[config.mk]
export PLATFORM = ihp-sg13g2
export DESIGN_NAME = dm_access_ctrl
export DESIGN_NICKNAME = d
export VERILOG_FILES = /design/src/rtl/dm_ctrl_pkg.sv /design/src/rtl/dm_load_ext.sv /design/src/rtl/dm_access_ctrl.sv
export SDC_FILE = /design/constraint.sdc
export NUM_CORES = 1
export LEC_CHECK = 0
export BUFFER_PORTS_ARGS = -buffer_cell sg13g2_buf_2
export CAP_MARGIN = 40
export CORE_MARGIN = 20
export CORE_UTILIZATION = 30
export CTS_CLUSTER_DIAMETER = 80
export DETAILED_ROUTE_END_ITERATION = 7
export HOLD_SLACK_MARGIN = 0.12
export PLACE_DENSITY = 0.56
export SLEW_MARGIN = 20
export SYNTH_ARGS = -nofsm -noshare
export SYNTH_HDL_FRONTEND = slang
export SYNTH_HIERARCHICAL = 1
export SYNTH_SLANG_ARGS = --single-unit
[constraint.sdc]
create_clock -name i_clk -period 1.6 [get_ports i_clk]
set_input_delay 0.32 -clock i_clk [delete_from_list [all_inputs] [get_ports i_clk]]
set_output_delay 0.32 -clock i_clk [all_outputs]
set_load 0.01 [all_outputs]
[src/rtl/dm_ctrl_pkg.sv]
// Shared definitions for the Mem-stage data memory sequencer.
// Holds the loadCtrl/saveCtrl codes, the sequencer state encoding, and the
// per-size alignment checks used in IDLE.
package dm_ctrl_pkg;

  localparam logic [2:0] LD_LB  = 3'd1;
  localparam logic [2:0] LD_LBU = 3'd2;
  localparam logic [2:0] LD_LH  = 3'd3;
  localparam logic [2:0] LD_LHU = 3'd4;
  localparam logic [2:0] LD_LW  = 3'd5;

  localparam logic [2:0] ST_SB  = 3'd1;
  localparam logic [2:0] ST_SH  = 3'd2;
  localparam logic [2:0] ST_SW  = 3'd3;

  typedef enum logic [1:0] {
    IDLE = 2'd0,
    BUSY = 2'd1,
    RESP = 2'd2
  } state_t;

  // Unknown codes fall into the word case, so they need a word-aligned address.
  function automatic logic ld_misaligned(input logic [2:0] ctrl, input logic [1:0] off);
    case (ctrl)
      LD_LB, LD_LBU: ld_misaligned = 1'b0;
      LD_LH, LD_LHU: ld_misaligned = off[0];
      default:       ld_misaligned = |off;
    endcase
  endfunction

  function automatic logic st_misaligned(input logic [2:0] ctrl, input logic [1:0] off);
    case (ctrl)
      ST_SB:   st_misaligned = 1'b0;
      ST_SH:   st_misaligned = off[0];
      default: st_misaligned = |off;
    endcase
  endfunction

endpackage

[src/rtl/dm_load_ext.sv]
// Load data extension: selects a byte or half from a memory word and sign-
// or zero-extends it. Purely combinational.
// Ports: i_word (memory word), i_off (byte offset), i_loadCtrl (load code) -> o_data.
module dm_load_ext
  import dm_ctrl_pkg::*;
(
  input  logic [31:0] i_word,
  input  logic [1:0]  i_off,
  input  logic [2:0]  i_loadCtrl,
  output logic [31:0] o_data
);

  logic [7:0]  w_byte;
  logic [15:0] w_half;

  always_comb begin
    w_byte = i_word[{i_off, 3'b000} +: 8];
    w_half = i_off[1] ? i_word[31:16] : i_word[15:0];
    case (i_loadCtrl)
      LD_LB:   o_data = {{24{w_byte[7]}}, w_byte};
      LD_LBU:  o_data = {24'd0, w_byte};
      LD_LH:   o_data = {{16{w_half[15]}}, w_half};
      LD_LHU:  o_data = {16'd0, w_half};
      LD_LW:   o_data = i_word;
      default: o_data = i_word;
    endcase
  end

endmodule

[src/rtl/dm_access_ctrl.sv]
// Mem-stage data memory sequencer: issues one memory access per request,
// waits LATENCY cycles for load data, extends it, and stalls the pipeline.
// Ports: pipeline request (ifLoad/ifSave/ctrl/addr/wData), pipeline response
// (stall/done/rData/addrErr), word-organised memory (memEn/We/Addr/Be/Wdata/Rdata).
module dm_access_ctrl
  import dm_ctrl_pkg::*;
#(
  parameter int LATENCY = 2,
  parameter int CNT_W   = 3
) (
  input  logic        i_clk,
  input  logic        i_reset,
  input  logic        i_ifLoad,
  input  logic        i_ifSave,
  input  logic [2:0]  i_loadCtrl,
  input  logic [2:0]  i_saveCtrl,
  input  logic [31:0] i_addr,
  input  logic [31:0] i_wData,
  output logic        o_stall,
  output logic        o_done,
  output logic [31:0] o_rData,
  output logic        o_addrErr,
  output logic        o_memEn,
  output logic        o_memWe,
  output logic [31:0] o_memAddr,
  output logic [3:0]  o_memBe,
  output logic [31:0] o_memWdata,
  input  logic [31:0] i_memRdata
);

  state_t           r_state;
  logic [CNT_W-1:0] r_cnt;
  logic [2:0]       r_ld_ctrl;
  logic [1:0]       r_off;
  logic             r_is_load;
  logic [31:0]      r_data;

  logic        w_req;
  logic        w_is_store;
  logic        w_misalign;
  logic        w_idle;
  logic        w_issue;
  logic [3:0]  w_be;
  logic [31:0] w_wdat;
  logic [31:0] w_ext;

  // A request with both flags set is a load; the store flag is ignored.
  assign w_req      = i_ifLoad | i_ifSave;
  assign w_is_store = i_ifSave & ~i_ifLoad;
  assign w_misalign = i_ifLoad ? ld_misaligned(i_loadCtrl, i_addr[1:0])
                               : (i_ifSave & st_misaligned(i_saveCtrl, i_addr[1:0]));
  assign w_idle     = (r_state == IDLE);

  // Everything combinational is gated by reset so outputs read 0 while it is held.
  assign w_issue   = ~i_reset & w_idle & w_req & ~w_misalign;
  assign o_addrErr = ~i_reset & w_idle & w_misalign;
  assign o_stall   = ~i_reset & w_req & ~o_addrErr & (r_state != RESP);
  assign o_done    = ~i_reset & (r_state == RESP);

  assign o_memEn    = w_issue;
  assign o_memWe    = w_issue & w_is_store;
  assign o_memAddr  = w_issue ? {i_addr[31:2], 2'b00} : 32'd0;
  assign o_memBe    = w_be;
  assign o_memWdata = w_wdat;

  always_comb begin
    w_be   = 4'b0000;
    w_wdat = 32'd0;
    if (w_issue) begin
      if (w_is_store) begin
        case (i_saveCtrl)
          ST_SB: begin
            w_be   = 4'b0001 << i_addr[1:0];
            w_wdat = {4{i_wData[7:0]}};
          end
          ST_SH: begin
            w_be   = i_addr[1] ? 4'b1100 : 4'b0011;
            w_wdat = {2{i_wData[15:0]}};
          end
          ST_SW: begin
            w_be   = 4'b1111;
            w_wdat = i_wData;
          end
          default: begin
            w_be   = 4'b1111;
            w_wdat = i_wData;
          end
        endcase
      end else begin
        w_be = 4'b1111;
      end
    end
  end

  // Extension works off latched controls so RESP ignores the next instruction.
  dm_load_ext u_load_ext (
    .i_word     (r_data),
    .i_off      (r_off),
    .i_loadCtrl (r_ld_ctrl),
    .o_data     (w_ext)
  );

  assign o_rData = (o_done & r_is_load) ? w_ext : 32'd0;

  always_ff @(posedge i_clk or posedge i_reset) begin
    if (i_reset) begin
      r_state   <= IDLE;
      r_cnt     <= '0;
      r_ld_ctrl <= 3'd0;
      r_off     <= 2'd0;
      r_is_load <= 1'b0;
      r_data    <= 32'd0;
    end else begin
      case (r_state)
        IDLE: begin
          if (w_issue) begin
            r_ld_ctrl <= i_loadCtrl;
            r_off     <= i_addr[1:0];
            r_is_load <= i_ifLoad;
            if (i_ifLoad) begin
              r_cnt   <= CNT_W'(LATENCY - 1);
              r_state <= BUSY;
            end else begin
              // Stores are posted: no read data to wait for.
              r_state <= RESP;
            end
          end
        end
        BUSY: begin
          if (r_cnt == '0) begin
            r_data  <= i_memRdata;
            r_state <= RESP;
          end else begin
            r_cnt <= r_cnt - 1'b1;
          end
        end
        RESP:    r_state <= IDLE;
        default: r_state <= IDLE;
      endcase
    end
  end

endmodule

[ihp-sg13g2_excerpts/config.mk]
# Some lines of ihp-sg13g2/config.mk
# A value set with ?= is a default, which the design's own settings replace.
export DONT_USE_CELLS += \
sg13g2_lgcp_1 \
sg13g2_sighold \
sg13g2_slgcp_1 \
sg13g2_dfrbp_2
export IO_PLACER_V ?= Metal2
export IO_PLACER_H ?= Metal3
export MIN_ROUTING_LAYER    ?= Metal2
export MAX_ROUTING_LAYER    ?= Metal5
[ihp-sg13g2_excerpts/tech.lef]
# Some lines of ihp-sg13g2/lef/sg13g2_tech.lef
LAYER Metal2
  TYPE ROUTING ;
  DIRECTION VERTICAL ;
  PITCH 0.48 ;
  WIDTH 0.20 ;
END Metal2
LAYER Metal3
  TYPE ROUTING ;
  DIRECTION HORIZONTAL ;
  PITCH 0.42 ;
  WIDTH 0.20 ;
END Metal3
LAYER Metal4
  TYPE ROUTING ;
  DIRECTION VERTICAL ;
  PITCH 0.48 ;
  WIDTH 0.20 ;
END Metal4
LAYER Metal5
  TYPE ROUTING ;
  DIRECTION HORIZONTAL ;
  PITCH 0.42 ;
  WIDTH 0.20 ;
END Metal5
# Some lines of ihp-sg13g2/lef/sg13g2_stdcell.lef
SITE CoreSite
  CLASS CORE ;
  SIZE 0.48 BY 3.78 ;
END CoreSite
[ihp-sg13g2_excerpts/setRC.tcl]
# Some lines of ihp-sg13g2/setRC.tcl
# Resistance in kohm and capacitance in pF, per um of wire. Final timing uses extracted values instead.
set_layer_rc -layer Metal2 -resistance 2.53519E-03 -capacitance 1.69121E-04
set_layer_rc -layer Metal3 -resistance 1.54329E-03 -capacitance 1.82832E-04
set_layer_rc -layer Metal4 -resistance 6.31424E-04 -capacitance 1.66454E-04
set_layer_rc -layer Metal5 -resistance 6.84051E-04 -capacitance 8.57431E-05
set_wire_rc -signal -resistance 2.07259E-03 -capacitance 1.73072E-04
set_wire_rc -clock -resistance 2.48603E-03 -capacitance 1.44812E-04
[ihp-sg13g2_excerpts/cells.lib]
/* Parts of the Liberty data used for synthesis and timing (excerpt, values as in the source).
   Cells: for some kinds of gate, the type with the most instances after synthesis of run 1. It also
   covers part of the worst setup path after layout of run 1. Some of that path's arcs have their
   delay table, with only the index points near the path's slews and loads. Of an arc's conditions,
   only those that set its delay on the path are kept. The other tables are samples, cut to their
   first index points. Everything else is left out. */
/* ihp-sg13g2/lib/sg13g2_stdcell_typ_1p20V_25C.lib */
library (sg13g2_stdcell_typ_1p20V_25C) {
  delay_model : table_lookup;
  capacitive_load_unit (1,pf);
  leakage_power_unit : "1pW";
  time_unit : "1ns";
  voltage_unit : "1V";
  nom_temperature : 25;
  nom_voltage : 1.2;
  operating_conditions (sg13g2_stdcell_typ_1p20V_25C) {
    process : 1;
    temperature : 25;
    voltage : 1.2;
  }
  power_lut_template (POWER_7x7ds1) {
    variable_1 : input_transition_time;
    variable_2 : total_output_net_capacitance;
  }
  lu_table_template (TIMING_DELAY_7x7ds1) {
    variable_1 : input_net_transition;
    variable_2 : total_output_net_capacitance;
  }
  cell (sg13g2_a21oi_1) {
    area : 9.072;
    cell_leakage_power : 114.477;
    pin (Y) {
      direction : "output";
      function : "!((A1*A2)+B1)";
    }
    pin (A1) {
      direction : "input";
      capacitance : 0.00301392;
    }
    pin (A2) {
      direction : "input";
      capacitance : 0.00304949;
    }
    pin (B1) {
      direction : "input";
      capacitance : 0.00287829;
    }
  }
  cell (sg13g2_a22oi_1) {
    area : 10.8486;
    pin (Y) {
      direction : "output";
      function : "!((A1*A2)+(B1*B2))";
      timing () {
        related_pin : "B2";
        timing_sense : negative_unate;
        timing_type : combinational;
        when : "(A1 * !A2)";
        cell_rise (TIMING_DELAY_7x7ds1) {
          index_1 ("0.0186, 0.0966");
          index_2 ("0.001, 0.0234");
          values ( \
            "0.0488768, 0.181292", \
            "0.0767183, 0.216653" \
          );
        }
      }
    }
    pin (A1) {
      direction : "input";
      capacitance : 0.00310361;
    }
    pin (A2) {
      direction : "input";
      capacitance : 0.00309569;
    }
    pin (B1) {
      direction : "input";
      capacitance : 0.00303787;
    }
    pin (B2) {
      direction : "input";
      capacitance : 0.00301539;
    }
  }
  cell (sg13g2_and2_1) {
    area : 9.072;
    cell_leakage_power : 137.61;
    pin (X) {
      direction : "output";
      function : "(A*B)";
      timing () {
        related_pin : "A";
        timing_sense : positive_unate;
        timing_type : combinational;
        cell_fall (TIMING_DELAY_7x7ds1) {
          index_1 ("0.0186, 0.0966, 0.174");
          index_2 ("0.001, 0.0234, 0.039");
          values ( \
            "0.0563805, 0.112298, 0.147222", \
            "0.0899375, 0.147249, 0.182314", \
            "0.110853, 0.169767, 0.205039" \
          );
        }
      }
    }
    pin (A) {
      direction : "input";
      capacitance : 0.00254256;
    }
    pin (B) {
      direction : "input";
      capacitance : 0.00253612;
    }
  }
  cell (sg13g2_dfrbpq_2) {
    area : 50.8032;
    pin (Q) {
      direction : "output";
      function : "IQ";
      timing () {
        related_pin : "CLK";
        timing_sense : non_unate;
        timing_type : rising_edge;
        cell_fall (TIMING_DELAY_7x7ds1) {
          index_1 ("0.0186, 0.0966, 0.174");
          index_2 ("0.001, 0.0468");
          values ( \
            "0.166796, 0.229169", \
            "0.204373, 0.266674", \
            "0.229688, 0.291984" \
          );
        }
      }
    }
    pin (CLK) {
      direction : "input";
      capacitance : 0.00277906;
    }
    pin (D) {
      direction : "input";
      capacitance : 0.00142328;
    }
    pin (RESET_B) {
      direction : "input";
      capacitance : 0.00513072;
    }
    ff (IQ,IQN) {
      clear : "RESET_B'";
      clocked_on : "CLK";
      next_state : "D";
    }
  }
  cell (sg13g2_mux2_1) {
    area : 18.144;
    cell_leakage_power : 246.339;
    pin (X) {
      direction : "output";
      function : "(!S*A0)+(S*A1)";
      internal_power () {
        related_pin : "S";
        rise_power (POWER_7x7ds1) {
          index_1 ("0.0186, 0.0966, 0.174");
          index_2 ("0.001, 0.0234");
          values ( \
            "0.00907677, 0.00945737", \
            "0.00898543, 0.00934673", \
            "0.00895423, 0.00924473" \
          );
        }
      }
    }
    pin (A0) {
      direction : "input";
      capacitance : 0.00278055;
    }
    pin (A1) {
      direction : "input";
      capacitance : 0.00288461;
    }
    pin (S) {
      direction : "input";
      capacitance : 0.00505031;
    }
  }
  cell (sg13g2_nand2_1) {
    area : 7.2576;
    cell_leakage_power : 81.2456;
    pin (Y) {
      direction : "output";
      function : "!(A*B)";
      timing () {
        related_pin : "A";
        timing_sense : negative_unate;
        timing_type : combinational;
        cell_fall (TIMING_DELAY_7x7ds1) {
          index_1 ("0.0966, 0.174");
          index_2 ("0.001, 0.0234");
          values ( \
            "0.0529312, 0.165599", \
            "0.0657727, 0.201198" \
          );
        }
      }
    }
    pin (A) {
      direction : "input";
      capacitance : 0.00288593;
    }
    pin (B) {
      direction : "input";
      capacitance : 0.00297812;
    }
  }
  cell (sg13g2_or4_1) {
    area : 14.5152;
    pin (X) {
      direction : "output";
      function : "(A+B+C+D)";
      timing () {
        related_pin : "B";
        timing_sense : positive_unate;
        timing_type : combinational;
        cell_fall (TIMING_DELAY_7x7ds1) {
          index_1 ("0.0186, 0.0966");
          index_2 ("0.001, 0.0234");
          values ( \
            "0.181325, 0.268258", \
            "0.207851, 0.294941" \
          );
        }
      }
    }
    pin (A) {
      direction : "input";
      capacitance : 0.00258785;
    }
    pin (B) {
      direction : "input";
      capacitance : 0.00249715;
    }
    pin (C) {
      direction : "input";
      capacitance : 0.00246439;
    }
    pin (D) {
      direction : "input";
      capacitance : 0.00238229;
    }
  }
}
# Yosys cells after proc, flatten, opt, wreduce, memory -nomap -nowiden
# Cells that the tools add are included.
[classes]
mux = 22
n_eq_ne = 17
reduce_logical = 10
n_bitwise = 17
shifts = 2
add_sub_neg = 1
[op_table]
columns = ["cell", "n"]
rows = [
  ["$mux W32", 4],
  ["$pmux W32 S4", 1],
  ["$pmux W32 S2", 1],
  ["$shiftx A32 B6 Y8", 1],
  ["$mux W16", 1],
  ["$eq A3 B2 Y1 const B", 5],
  ["$and A1 B1 Y1", 12],
  ["$mux W4", 3],
  ["$eq A3 B1 Y1 const B", 3],
  ["$mux W3", 3],
  ["$ne A2 B2 Y1 const B", 4],
  ["$pmux W4 S2", 1],
  ["$eq A3 B3 Y1 const B", 2],
  ["$mux W2", 3],
  ["$pmux W3 S2", 1],
  ["$reduce_and A2 Y1", 3],
  ["$reduce_or A2 Y1", 3],
  ["$not A1 Y1", 4],
  ["$pmux W1 S2", 2],
  ["$pmux W2 S2", 1],
  ["$reduce_and A4 Y1", 1],
  ["$shl A1 B2 Y4 const A", 1],
  ["$logic_not A3 Y1", 1],
  ["$sub A3 B1 Y3 const B", 1],
  ["other kinds (7)", 7],
]
[word_totals]
inputBits = 106
reg_bits = 43
out_inout_bits = 105
word_cells = 75

# Logic depth before layout (Yosys ltp)
# Gate-level depths: netlist of run 1.
[depth]
depth_word = 8
mapped_depth = 9
mapped_depth_nobuf = 6

# Modules after synthesis
# The synthesis of run 1 kept the hierarchy.
[modules_own_cells]
columns = ["module", "area_per_inst_um2", "cells_each", "instances", "seq_area_each_um2"]
rows = [
  ["dm_access_ctrl", 5166.7, 335, 1, 2106.5],
  ["dm_load_ext", 1866.5, 196, 1, 0.0],
]

# Worst setup path before layout of run 1
# OpenSTA, ideal clock, no wires.
[synth_path]
path_kind = "input port to flip-flop"
start = "input port i_reset"
end = "register r_cnt[1]"
n_path_buf = 0
setup_slack_ns = 0.075
t_required_ns = 1.481
t_arrival_ns = 1.406
path_stages = 5
setup_ns = 0.119
cell_sequence = "inv_1 a21oi_1 o21ai_1 o21ai_1 or2_1"
[synth_via]
elab_chain_len = 6
[synth_rtl]
columns = ["element", "line", "text"]
rows = [
  ["start: declaration", "dm_access_ctrl.sv:12", "input logic i_reset,"],
  ["$not A1 Y1", "dm_access_ctrl.sv:55", "assign w_issue = ~i_reset & w_idle & w_req & ~w_misalign;"],
  ["$and A1 B1 Y1 (3 in series)", "dm_access_ctrl.sv:55", ""],
  ["$ne A2 B1 Y1 (no line)", "-", ""],
  ["$reduce_and A4 Y1 (no line)", "-", ""],
  ["end signal: assignment", "dm_access_ctrl.sv:121", "r_cnt <= CNT_W'(LATENCY - 1);"],
  ["end signal: assignment", "dm_access_ctrl.sv:134", "r_cnt <= r_cnt - 1'b1;"],
  ["end: declaration", "dm_access_ctrl.sv:32", "logic [CNT_W-1:0] r_cnt;"],
]
# No other way between the ends.
# A chain may end at the register's enable or synchronous reset.

# Worst setup path in the final report of run 1
[layout_path]
start = "register r_ld_ctrl[0]"
end = "output port o_rData[4]"
[layout_via]
elab_chain_len = 3
word_cells_on_any_way = 6
classes_between = "eq/ne (4); mux (2)"
[layout_rtl]
columns = ["element", "line", "text"]
rows = [
  ["start: declaration", "dm_access_ctrl.sv:33", "logic [2:0] r_ld_ctrl;"],
  ["start signal: assignment", "dm_access_ctrl.sv:117", "r_ld_ctrl <= i_loadCtrl;"],
  ["$eq A3 B3 Y1 (tied with other cells)", "dm_load_ext.sv:19", "case (i_loadCtrl)"],
  ["$pmux W32 S4 (*)", "dm_load_ext.sv:19", ""],
  ["named net w_ext[4]", "dm_access_ctrl.sv:45", "logic [31:0] w_ext;"],
  ["$mux W32 (*)", "dm_access_ctrl.sv:103", "assign o_rData = (o_done & r_is_load) ? w_ext : 32'd0;"],
  ["end: declaration", "dm_access_ctrl.sv:21", "output logic [31:0] o_rData,"],
]
# The timed path passes the listed nets; every way through them passes the cells marked *.

# Use of the excerpt's cells after synthesis of run 1
[synth_cell_usage]
columns = ["cell", "n", "total_area_um2"]
rows = [
  ["and2_1", 81, 734.8],
  ["nand2_1", 64, 464.5],
  ["a21oi_1", 61, 553.4],
  ["mux2_1", 45, 816.5],
  ["a22oi_1", 33, 358.0],
  ["or4_1", 2, 29.0],
  ["types not in the excerpt (28)", 245, 4077.0],
  ["all cells", 531, 7033.2],
]

# Worst setup path after layout of run 1, arc by arc
# Extracted parasitics: loads include the wires, and delays are computed at the effective capacitance, not at the whole load.
[layout_path_start]
path_kind = "flip-flop to output port"
launch_clock_arrival_ns = 0.1767
[layout_path_arcs]
columns = ["cell", "arc", "edges", "input_wire_delay_ns", "input_slew_ns", "fanout", "load_cap_pF", "cell_delay_ns"]
rows = [
  ["dfrbpq_2", "CLK to Q", "rise to fall", 0.0000, 0.0312, 3, 0.0171, 0.1947],
  ["or2_1", "B to X", "fall to fall", 0.0002, 0.0390, 4, 0.0163, 0.1386],
  ["and2_1", "A to X", "fall to fall", 0.0003, 0.0665, 2, 0.0094, 0.0983],
  ["or4_1", "B to X", "fall to fall", 0.0001, 0.0394, 1, 0.0097, 0.2223],
  ["buf_8", "A to X", "fall to fall", 0.0001, 0.0618, 7, 0.0408, 0.0971],
  ["a22oi_1", "B2 to Y", "fall to rise", 0.0015, 0.0312, 1, 0.0119, 0.1182],
  ["nand2_1", "A to Y", "rise to fall", 0.0002, 0.1341, 1, 0.0053, 0.0829],
  ["and2_1", "A to X", "fall to fall", 0.0000, 0.0601, 1, 0.0095, 0.0958],
  ["buf_2", "A to X", "fall to fall", 0.0001, 0.0400, 1, 0.0146, 0.0892],
]
[layout_path_end]
t_arrival_ns = 1.3165
t_required_ns = 1.2800
setup_slack_ns = -0.0365

==> summary.md, run 1 <==
| Metric | Value |
|---|---|
| Final Skew | `around 0.0055 ns` |
| TritonCTS clock tree | `built` |
| Top cells by area, synth | `dfrbpq_1, mux2_1, and2_1` |
| Status | `complete, but fails checks` |
| Final Util | `0.446` |
| Clk Latency, worst-skew pair | `~0.18 ns` |
| Number of diodes | `0` |
| Worst Setup Slack post-DPL | `about 0.023 ns` |
| Port bufs | `approximately 210` |
| Synth warn | `4` |
| Worst vdd ir | `20100 uV` |
| Syn Inst Count | `531` |
| CP Class | `flip-flop to primary output` |
| Fin crit period | `approximately 1.6 ns` |
| Syn-to-layout area delta | `42.7%` |
| Total core area | `roughly 0.023 mm^2` |
| DR DRC count | `0` |
| Initial core utilization | `0.313` |
| Tot Pwr | `between 7 and 8 mW` |
| Data arrival time of the worst path | `~1.3 ns` |
| DRT Wirelength | `approximately 24000 um` |
| Share of cells above drive strength 1 | `0.377` |
| Min-delay worst type | `flip-flop to flip-flop` |
| Post-DR wirelength/cell | `28.8 um` |
| Cell taking the most area after synthesis | `dfrbpq_1` |
| First drt pass iteration count | `4` |
| Failing checks | `negative setup slack` |
| Setup crit start kind | `flip-flop` |
| DPL Wire Length | `19700 um` |
| F_max | `between 600 and 700 MHz` |
| Gr usage total | `0.0831` |
| CP Max Fanout | `7` |
| First-iteration detailed-routing DRC count | `218` |
| Post-route ant nets | `0` |
| Design area | `0.0100 mm^2` |
| Crit end category | `primary output` |
| Unique masters post-synth | `34` |
| CTS HTree Levels | `3` |
| Vias | `~4800` |
| CTS buffer count | `9` |
| Max-fanout violation count | `0` |
| Avg Vias per Cell | `5.82` |
| Max-cap violations | `0` |
| Post-CTS Hold Buffers | `0` |
| Die H | `~190 um` |
| First-pass GRT wire length | `34800 um` |
| Number of global-route vias before repair | `between 4000 and 5000` |
| Fin nets | `921` |
| Final worst-path cycle share | `1.02` |
| Register bit total from synthesis | `43` |
| Initial antenna violation count | `0` |
| Least-Margin Pin Slew | `approximately 0.23 ns` |
| Longest Clk Path Bufs | `2` |
| Congestion Overflow GR | `0` |
| Cell Area, Placed | `0.00922 mm^2` |
| Number of setup violations in the final report | `2` |
| Leak | `around 840 nW` |
| Largest net degree at the start of global routing | `9` |
| Clock Sink Count | `between 40 and 50` |
| Final worst slack | `-0.0365 ns` |
| Unrepaired setup endpoints after global routing | `true` |
| Worst slew margin | `0.908` |
| N_taps | `0` |
| Pins Over Slew Limit | `0` |
| Area share of the largest cell type after synthesis | `0.300` |
| Die X | `~190 um` |
| Reg clk slew, reported paths | `0.03 ns` |
| Mapped Area | `roughly 0.007 mm^2` |
| CTS root buf | `buf_8` |
| Die ar. | `0.0373 mm^2` |
| Final setup TNS | `-0.0635 ns` |
| Sequential-to-total area share from yosys stat | `0.300` |
| Required @ worst endpoint | `roughly 1.3 ns` |
| GPL Wtd Cong | `between 0.6 and 0.7` |
| Synth Area per Inst | `~13 um^2` |
| I/O pin cnt | `211` |
| Count of final hold-check violations | `0` |
| Core Rows | `39` |
| PD cells | `between 600 and 700 mW/mm^2` |
-- cells in the final DEF (no fill, tap or decap), drive strengths merged --
cell	instances
nor4	1
dfrbpq	43
inv	20
nand3	27
nor3	9
or3	1
mux2	45
or4	2
nand4	1
nand3b	23
and2	81
nor2b	5
o21ai	31
nand2b	14
xnor2	2
a221oi	3
a22oi	33
buf	328
nand2	65
tielo	2
nor2	11
and3	2
mux4	1
a21o	2
or2	3
a21oi	63
-- kinds of logic after synthesis --
logic type / Yosys count / synth area share
xor gates and xnor gates: 2 / 0.00413
muxes: 46 / 0.122
DFF: 43 / 0.300
AOI/OAI and AO/OA: 132 / 0.184
buffers and inverters: 62 / 0.0769
and+or+nand+nor: 245 / 0.313
other: 1 / 0.00103
-- critical path, stage by stage, from the launching register on --
cell and delay (ns):
dfrbpq_2 0.19, or2_1 0.14, and2_1 0.10, or4_1 0.22
buf_8 0.10, a22oi_1 0.12, nand2_1 0.08, and2_1 0.10
buf_2 0.09
-- synthesized netlist by cell type (all sizes together) --
cell type / count
nand3: 27
tielo: 1
nor4: 1
nand3b: 23
nand4: 1
or3: 1
mux2: 45
a21o: 2
and3: 2
nor3: 9
nor2b: 5
nor2: 11
nand2b: 14
mux4: 1
or2: 3
o21ai: 31
dfrbpq: 43
and2: 81
a21oi: 63
a22oi: 33
or4: 2
buf: 47
nand2: 65
xnor2: 2
inv: 15
a221oi: 3
-- sequential cells by signal (all words and copies together) (netlist names) --
| register | flops |
|---|---|
| r_cnt | 3 |
| r_data | 32 |
| r_is_load | 1 |
| r_ld_ctrl | 3 |
| r_off | 2 |
| r_state | 2 |
-- report_power, final --
part	switching [mW]	internal, mW
logic	1.76	1.95
registers	0.372	2.20
clock network	0.309	0.423
-- final timing paths --
kind                               from    endpoint  slack [ns]  depth (start not counted)
setup / recovery           r_ld_ctrl[0]  o_rData[4]       -0.04                          8
max in group asynchronous       i_reset    r_off[0]        0.64                          4
hold reg to reg               r_is_load   r_is_load        0.29                          2
hold / removal                r_is_load   r_is_load        0.29                          2
setup reg to reg             r_state[1]    r_cnt[0]        0.28                          8
min in group asynchronous       i_reset   r_data[1]        0.56                          2
-- metal layers --
| layer | GRT usage | vias up | wire (um) |
|---|---|---|---|
| Metal4 | 0 | 0 | 515 |
| Metal3 | 0.148 | 106 | 11700 |
| Metal5 | 0 | - | 0 |
| Metal2 | 0.189 | 2205 | 11400 |
| Metal1 | - | 2448 | - |
-- metrics by stage --
stage                     cells  hold WS (ns)
after global placement      784         0.274
after CTS                   802         0.299
after global routing        818         0.307
after detailed placement    784         0.288
after floorplan             532         0.267
final                       818         0.295
-- final cells by class --
| type | count | area, um^2 |
|---|---|---|
| clock inverter | 5 | 27.2 |
| multi-input combinational | 425 | 4480 |
| inverter | 15 | 87.1 |
| clock buffer | 9 | 212 |
| sequential | 43 | 2120 |
| fill | 1445 | 12500 |
| tie | 2 | 14.5 |
| timing repair buffer | 319 | 3100 |
-- what timing repair did --
action                     in CTS  in global routing
setup endpoints to repair      36                 92
pin swaps                       4                 33
hold endpoints to repair        0                  0
resized for setup              26                 64
setup buffers                   4                 17
(Power assumes the default switching activity.)
==> run 2: changes to the inputs <==
PLACE_DENSITY = 0.53   (was 0.56)
==> summary.md, run 2 (same netlist as run 1, synthesis figures left out) <==
| Metric | Value |
|---|---|
| DPL Wire Length | `19900 um (+1.1%)` |
| Count of final hold-check violations | `0 (unchanged)` |
| Most frequent cells in the layout | `buf_2, and2_1, nand2_1` |
| Biggest register | `r_data` |
| TritonCTS clock tree | `built` |
| Number of setup violations in the final report | `9 (+7)` |
| Final Skew | `0.00237 ns (-0.00309 ns)` |
| Metal4 WL | `651 um (+26%)` |
| First-iteration detailed-routing DRC count | `214 (-1.8%)` |
| Max-cap violations | `0 (unchanged)` |
| Number of flip-flops in the largest register | `32 (unchanged)` |
| I/O pin cnt | `211 (unchanged)` |
| Regs by FF count | `r_data x32, r_cnt x3, r_ld_ctrl x3` |
| Unrepaired setup endpoints after global routing | `true` |
| Share of cells above drive strength 1 | `0.387 (+0.0109)` |
| Largest net degree at the start of global routing | `9 (unchanged)` |
| F_max | `617 MHz (+0.89%)` |
| Congestion Overflow GR | `0 (unchanged)` |
| Worst vdd ir | `19900 uV (-1.3%)` |
| Worst R2R Start | `r_state[0]` |
| N_taps | `0 (unchanged)` |
| Final worst slack | `-0.0220 ns (+0.0145 ns)` |
| Metal2 WL | `11200 um (-1.4%)` |
| CP peak stage delay | `0.21 ns (about the same)` |
| Final Util | `0.450 (+0.00363)` |
| Status | `complete, but fails checks` |
| CTS root buf | `buf_8` |
| CTS HTree Levels | `3 (unchanged)` |
| Longest Clk Path Bufs | `2 (unchanged)` |
| Final worst-path cycle share | `1.01 (-0.00907)` |
| Post-DR wirelength/cell | `29.2 um (+1.1%)` |
| Crit end category | `primary output` |
| Required @ worst endpoint | `1.28 ns (about the same)` |
| Fin crit period | `1.62 ns (-0.0145 ns)` |
| Worst Hold End | `r_is_load` |
| Port bufs | `208 (unchanged)` |
| Pins Over Slew Limit | `0 (unchanged)` |
| Vias | `4764 (+0.11%)` |
| First drt pass iteration count | `5 (+1)` |
| Depth of the worst hold-timing path | `2 (unchanged)` |
| Clock Sink Count | `43 (unchanged)` |
| Total core area | `0.0225 mm^2 (unchanged)` |
| Gr usage total | `0.0810 (-0.00212)` |
| Most frequent CP cell | `and2_1` |
| Die X | `193 um (unchanged)` |
| Setup crit start kind | `flip-flop` |
| CTS buffer count | `9 (unchanged)` |
| CP Class | `flip-flop to primary output` |
| Flop-to-flop setup slack | `0.33 ns (+0.05 ns)` |
| Critical Path, Cell by Cell | `or2_1, and2_1, or4_1, buf_4, a22oi_1, nand2_1, and2_1, buf_2` |
| Worst Setup Slack post-DPL | `-0.0496 ns (-0.0728 ns)` |
| First-pass GRT wire length | `33800 um (-2.8%)` |
| Avg Vias per Cell | `5.86 (+0.72%)` |
| PD cells | `686 mW/mm^2 (-1.7%)` |
| R2R Path End | `r_data[22]` |
| Worst reg-to-reg path cell count | `6 (-2)` |
| Min-delay worst type | `flip-flop to flip-flop` |
| Max-fanout violation count | `0 (unchanged)` |
| Initial antenna violation count | `0 (unchanged)` |
| Syn-to-layout area delta | `43.9%` |
| Failing checks | `negative setup slack` |
| Least-Margin Pin Slew | `0.281 ns (+0.0495 ns)` |
| DR DRC count | `0 (unchanged)` |
| Number of global-route vias before repair | `4802 (-2.5%)` |
| GPL Wtd Cong | `0.683 (+1.6%)` |
| Most common cell after layout, fill and taps aside | `buf_2` |
| Leak | `842 nW (+0.14%)` |
| HP Start | `r_is_load` |
| CP max-delay cell | `or4_1` |
| DRT Wirelength | `23700 um (+0.50%)` |
| Metal3 Wirelength | `11900 um (+1.2%)` |
| Data arrival time of the worst path | `1.30 ns (-0.02 ns)` |
| Clk Latency, worst-skew pair | `0.17 ns (about the same)` |
| Post-route ant nets | `0 (unchanged)` |
| Reg clk slew, reported paths | `0.03 ns (about the same)` |
| Die H | `193 um (unchanged)` |
| Fin nets | `916 (-0.54%)` |
| Initial core utilization | `0.313 (unchanged)` |
| CP Max Fanout | `7 (unchanged)` |
| Core Rows | `39 (unchanged)` |
| Die ar. | `0.0373 mm^2 (unchanged)` |
| Uppermost layer routed | `Metal4` |
| Worst slew margin | `0.888 (-0.0197)` |
| Number of diodes | `0 (unchanged)` |
## run 2: timing repair
action / 4_1_cts / 5_1_grt
endpoints found under the setup margin: 61 / 93
hold endpoints to repair: 0 / 0
setup buffers: 9 / 10
hold buffers: 0 / 0
resized for setup: 30 / 66
pin swaps: 12 / 54
gates cloned: 0 / 0
## run 2: worst max-delay path, delay by kind of cell, from the launching register on
kind            cells  cell delay, ns
compound gates      1            0.12
flops               1            0.20
buf+inv             2            0.18
simple gates        5            0.63
## run 2: metrics by stage
stage | setup TNS [ns] | hold slack, ns | power [mW] | area (um^2) | std cells
2_1_floorplan | 0 | 0.267 | 4.71 | 7040 | 532
3_3_place_gp | -0.0277 | 0.277 | 5.67 | 9180 | 780
3_5_place_dp | -0.765 | 0.279 | 5.73 | 9180 | 780
4_1_cts | -0.0247 | 0.287 | 6.63 | 9620 | 803
5_1_grt | -2.17 | 0.308 | 7.38 | 10100 | 813
6_report | -0.106 | 0.283 | 6.95 | 10100 | 813
## run 2: worst max path at each step
stage / startpoint / end / slack, ns / cells past startpoint
after detailed placement: i_addr[0] / o_memAddr[26] / -0.05 / 8
after global placement: i_saveCtrl[0] / o_memWdata[9] / -0.01 / 8
after CTS: r_ld_ctrl[0] / o_rData[4] / -0.02 / 8
after global routing: r_ld_ctrl[0] / o_rData[5] / -0.13 / 8
after floorplan: i_reset / r_cnt[1] / 0.07 / 5
final: r_ld_ctrl[0] / o_rData[4] / -0.02 / 8
## run 2: area by class of cell
class / count / area (um^2)
flip-flops and latches: 43 / 2120
fillers: 1431 / 12400
inverters: 15 / 88.9
tie cells: 2 / 14.5
repair buffers: 314 / 3130
clock inverters: 5 / 27.2
multi-input cells: 425 / 4530
clock buffers: 9 / 212
## run 2: where the power goes
| part | switching, mW | total (mW) | internal, mW |
|---|---|---|---|
| clock | 0.282 | 0.705 | 0.422 |
| combinational | 1.75 | 3.63 | 1.88 |
| sequential | 0.407 | 2.61 | 2.20 |
## run 2: routing by layer
layer	track usage	up-vias
Metal3	0.144	142
Metal2	0.184	2188
Metal5	0	-
Metal4	0.000482	0
Metal1	-	2434
==> run 3: changes to the inputs <==
clock period = 1.8 ns   (was 1.6 ns; I/O delays follow)
==> summary.md, run 3 (same netlist as run 1, synthesis figures left out) <==
| Metric | Value |
|---|---|
| Status | `completed` |
| Pins Over Slew Limit | `0 (unchanged)` |
| Reg clk slew, reported paths | `0.03 ns (about the same)` |
| Setup crit start kind | `input pin` |
| Post-DR wirelength/cell | `29.4 um (+0.73%)` |
| CP Max Fanout | `6 (-1)` |
| Critical path's top delay family | `buffers and inverters` |
| Worst slew margin | `0.899 (+0.0112)` |
| Number of setup violations in the final report | `0 (-9)` |
| Worst vdd ir | `21900 uV (+10%)` |
| Min-delay worst type | `flip-flop to flip-flop` |
| PD cells | `613 mW/mm^2 (-11%)` |
| Initial antenna violation count | `0 (unchanged)` |
| Critical Path, Cell by Cell | `buf_2, and3_1, or3_1, a221oi_1, buf_2, buf_2, buf_2, and2_1, buf_2` |
| Post-CTS Hold Buffers | `0 (unchanged)` |
| F_max | `a little under 600 MHz` |
| Congestion Overflow GR | `0 (unchanged)` |
| N_taps | `0 (unchanged)` |
| Clk Latency, worst-skew pair | `0.17 ns (about the same)` |
| CTS buffer count | `9 (unchanged)` |
| Final Skew | `0.00229 ns (-0.0000758 ns)` |
| Core Rows | `39 (unchanged)` |
| HP Start | `r_cnt[2]` |
| TritonCTS clock tree | `built` |
| Comb pwr share | `0.496 (-0.027)` |
| First-iteration detailed-routing DRC count | `241 (+13%)` |
| Avg Vias per Cell | `5.85 (-0.24%)` |
| Number of diodes | `0 (unchanged)` |
| Pint | `3.74 mW (-17%)` |
| GPL Wtd Cong | `0.689 (+0.94%)` |
| Cell Area, Placed | `0.00906 mm^2 (-1.3%)` |
| Worst path buffer plus inverter count | `5 (+3)` |
| Vias | `4630 (-2.8%)` |
| Biggest register | `r_data` |
| First-pass GRT wire length | `33600 um (-0.47%)` |
| Fin crit period | `~1.7 ns` |
| Gr usage total | `0.0803 (-0.000609)` |
| Total core area | `0.0225 mm^2 (unchanged)` |
| Clock Sink Count | `43 (unchanged)` |
| Switch Pwr | `2.06 mW (-15%)` |
| Fill count | `1467 (+2.5%)` |
| Tot Pwr | `5.80 mW (-16%)` |
| Longest Clk Path Bufs | `2 (unchanged)` |
| Most frequent cells in the layout | `buf_2, and2_1, nand2_1` |
| Hold WS | `0.294 ns (+0.0115 ns)` |
| Clk pwr share | `0.110 (+0.009)` |
| Crit end category | `primary output` |
| Worst path depth | `9 (+1)` |
| Final Non-Filler Cells | `792 (-2.6%)` |
| Die X | `193 um (unchanged)` |
| DRT Wirelength | `23300 um (-1.9%)` |
| Port bufs | `208 (unchanged)` |
| Required @ worst endpoint | `1.44 ns (+0.16 ns)` |
| Final setup TNS | `0 ns (+0.106 ns)` |
| Depth of the worst hold-timing path | `2 (unchanged)` |
| Crit path from | `i_addr[0]` |
| CTS root buf | `buf_8` |
| Regs by FF count | `r_data x32, r_cnt x3, r_ld_ctrl x3` |
| Placed insts | `771 (-1.2%)` |
| Most common cell after layout, fill and taps aside | `buf_2` |
| Worst reg-to-reg path cell count | `6 (unchanged)` |
| First drt pass iteration count | `4 (-1)` |
| Data arrival time of the worst path | `1.37 ns (+0.07 ns)` |
| Initial core utilization | `0.313 (unchanged)` |
| Die H | `193 um (unchanged)` |
| Number of global-route vias before repair | `4770 (-0.67%)` |
| Switching Share | `0.356 (+0.00439)` |
| Least-Margin Pin Slew | `0.253 ns (-0.0281 ns)` |
| Fin nets | `895 (-2.3%)` |
| Leak | `866 nW (+2.9%)` |
| Seq pwr share | `0.394 (+0.018)` |
| CP max-delay cell | `or3_1` |
| CTS HTree Levels | `3 (unchanged)` |
| CP Class | `input pin to primary output` |
| CP peak stage delay | `0.16 ns (-0.05 ns)` |
| Max-cap violations | `0 (unchanged)` |
| Number of flip-flops in the largest register | `32 (unchanged)` |
| I/O pin cnt | `211 (unchanged)` |
| DPL Wire Length | `19700 um (-1.1%)` |
| Post-route ant nets | `0 (unchanged)` |
| Die ar. | `0.0373 mm^2 (unchanged)` |
| Syn-to-layout area delta | `34.5%` |
| DR DRC count | `0 (unchanged)` |
| Most frequent CP cell | `buf_2` |
| Count of final hold-check violations | `0 (unchanged)` |
| Worst R2R Start | `r_state[0]` |
| Largest net degree at the start of global routing | `9 (unchanged)` |
| Max-fanout violation count | `0 (unchanged)` |
| Final worst-path cycle share | `0.958` |
| Design area | `0.00946 mm^2 (-6.5%)` |
| Share of cells above drive strength 1 | `0.324 (-0.0630)` |
[run 3: cell types whose count changed in the layout (fill, tap and decap cells not counted), moves of 5 or more]
cell,change
dfrbpq_2,-6
buf_4,-5
a21oi_2,-17
buf_2,-5
dfrbpq_1,+6
buf_8,-15
buf_1,+6
a21oi_1,+17
[run 3: final cells by class]
class | count | area [um^2] | area share
clock buffer | 9 | 212 | 0.0224
inverter | 15 | 85.3 | 0.00901
sequential | 43 | 2110 | 0.223
multi-input combinational | 425 | 4400 | 0.465
timing repair buffer | 293 | 2610 | 0.276
tie | 2 | 14.5 | 0.00153
clock inverter | 5 | 27.2 | 0.00288
[run 3: worst register-to-register path: stages, from the launching register on]
cell	delay, ns
dfrbpq_1	0.23
inv_1	0.10
or4_1	0.21
or2_1	0.24
buf_4	0.16
buf_2	0.12
mux2_1	0.14
[run 3: power groups by stage]
stage / combinational [mW] / sequential (mW) / clock [mW]
detailed placement: 2.74 / 2.29 / 0
floorplan: 2.03 / 2.16 / 0
CTS: 2.76 / 2.28 / 0.656
finish: 2.88 / 2.29 / 0.637
global placement: 2.70 / 2.29 / 0
global route: 3.14 / 2.34 / 0.690
[run 3: final timing paths]
check	slack, ns	endpoint
setup / recovery	0.07	o_memAddr[28]
hold / removal	0.29	r_cnt[2]
setup reg to reg	0.47	r_data[0]
hold reg to reg	0.29	r_cnt[2]
max in group asynchronous	0.85	r_cnt[0]
min in group asynchronous	0.78	r_data[22]
[run 3: through the flow]
| stage | util | setup WS (ns) |
|---|---|---|
| 2_1_floorplan | - | 0.235 |
| 3_3_place_gp | 0.402 | 0.0730 |
| 3_5_place_dp | 0.403 | 0.00133 |
| 4_1_cts | 0.414 | 0.0140 |
| 5_1_grt | 0.420 | -0.00372 |
| 6_report | 0.420 | 0.0748 |
[run 3: routing by layer]
metal	up-vias	GRT usage	wire length (um)	part of all wire
Metal5	-	0	0	0
Metal4	0	0	411	0.018
Metal3	106	0.143	11800	0.51
Metal2	2129	0.183	11100	0.48
Metal1	2395	-	-	-
[run 3: what timing repair did]
item | CTS | global route
pin swaps | 0 | 3
endpoints found under the setup margin | 12 | 45
hold endpoints to repair | 0 | 0
resized for setup | 4 | 22
setup buffers | 1 | 6
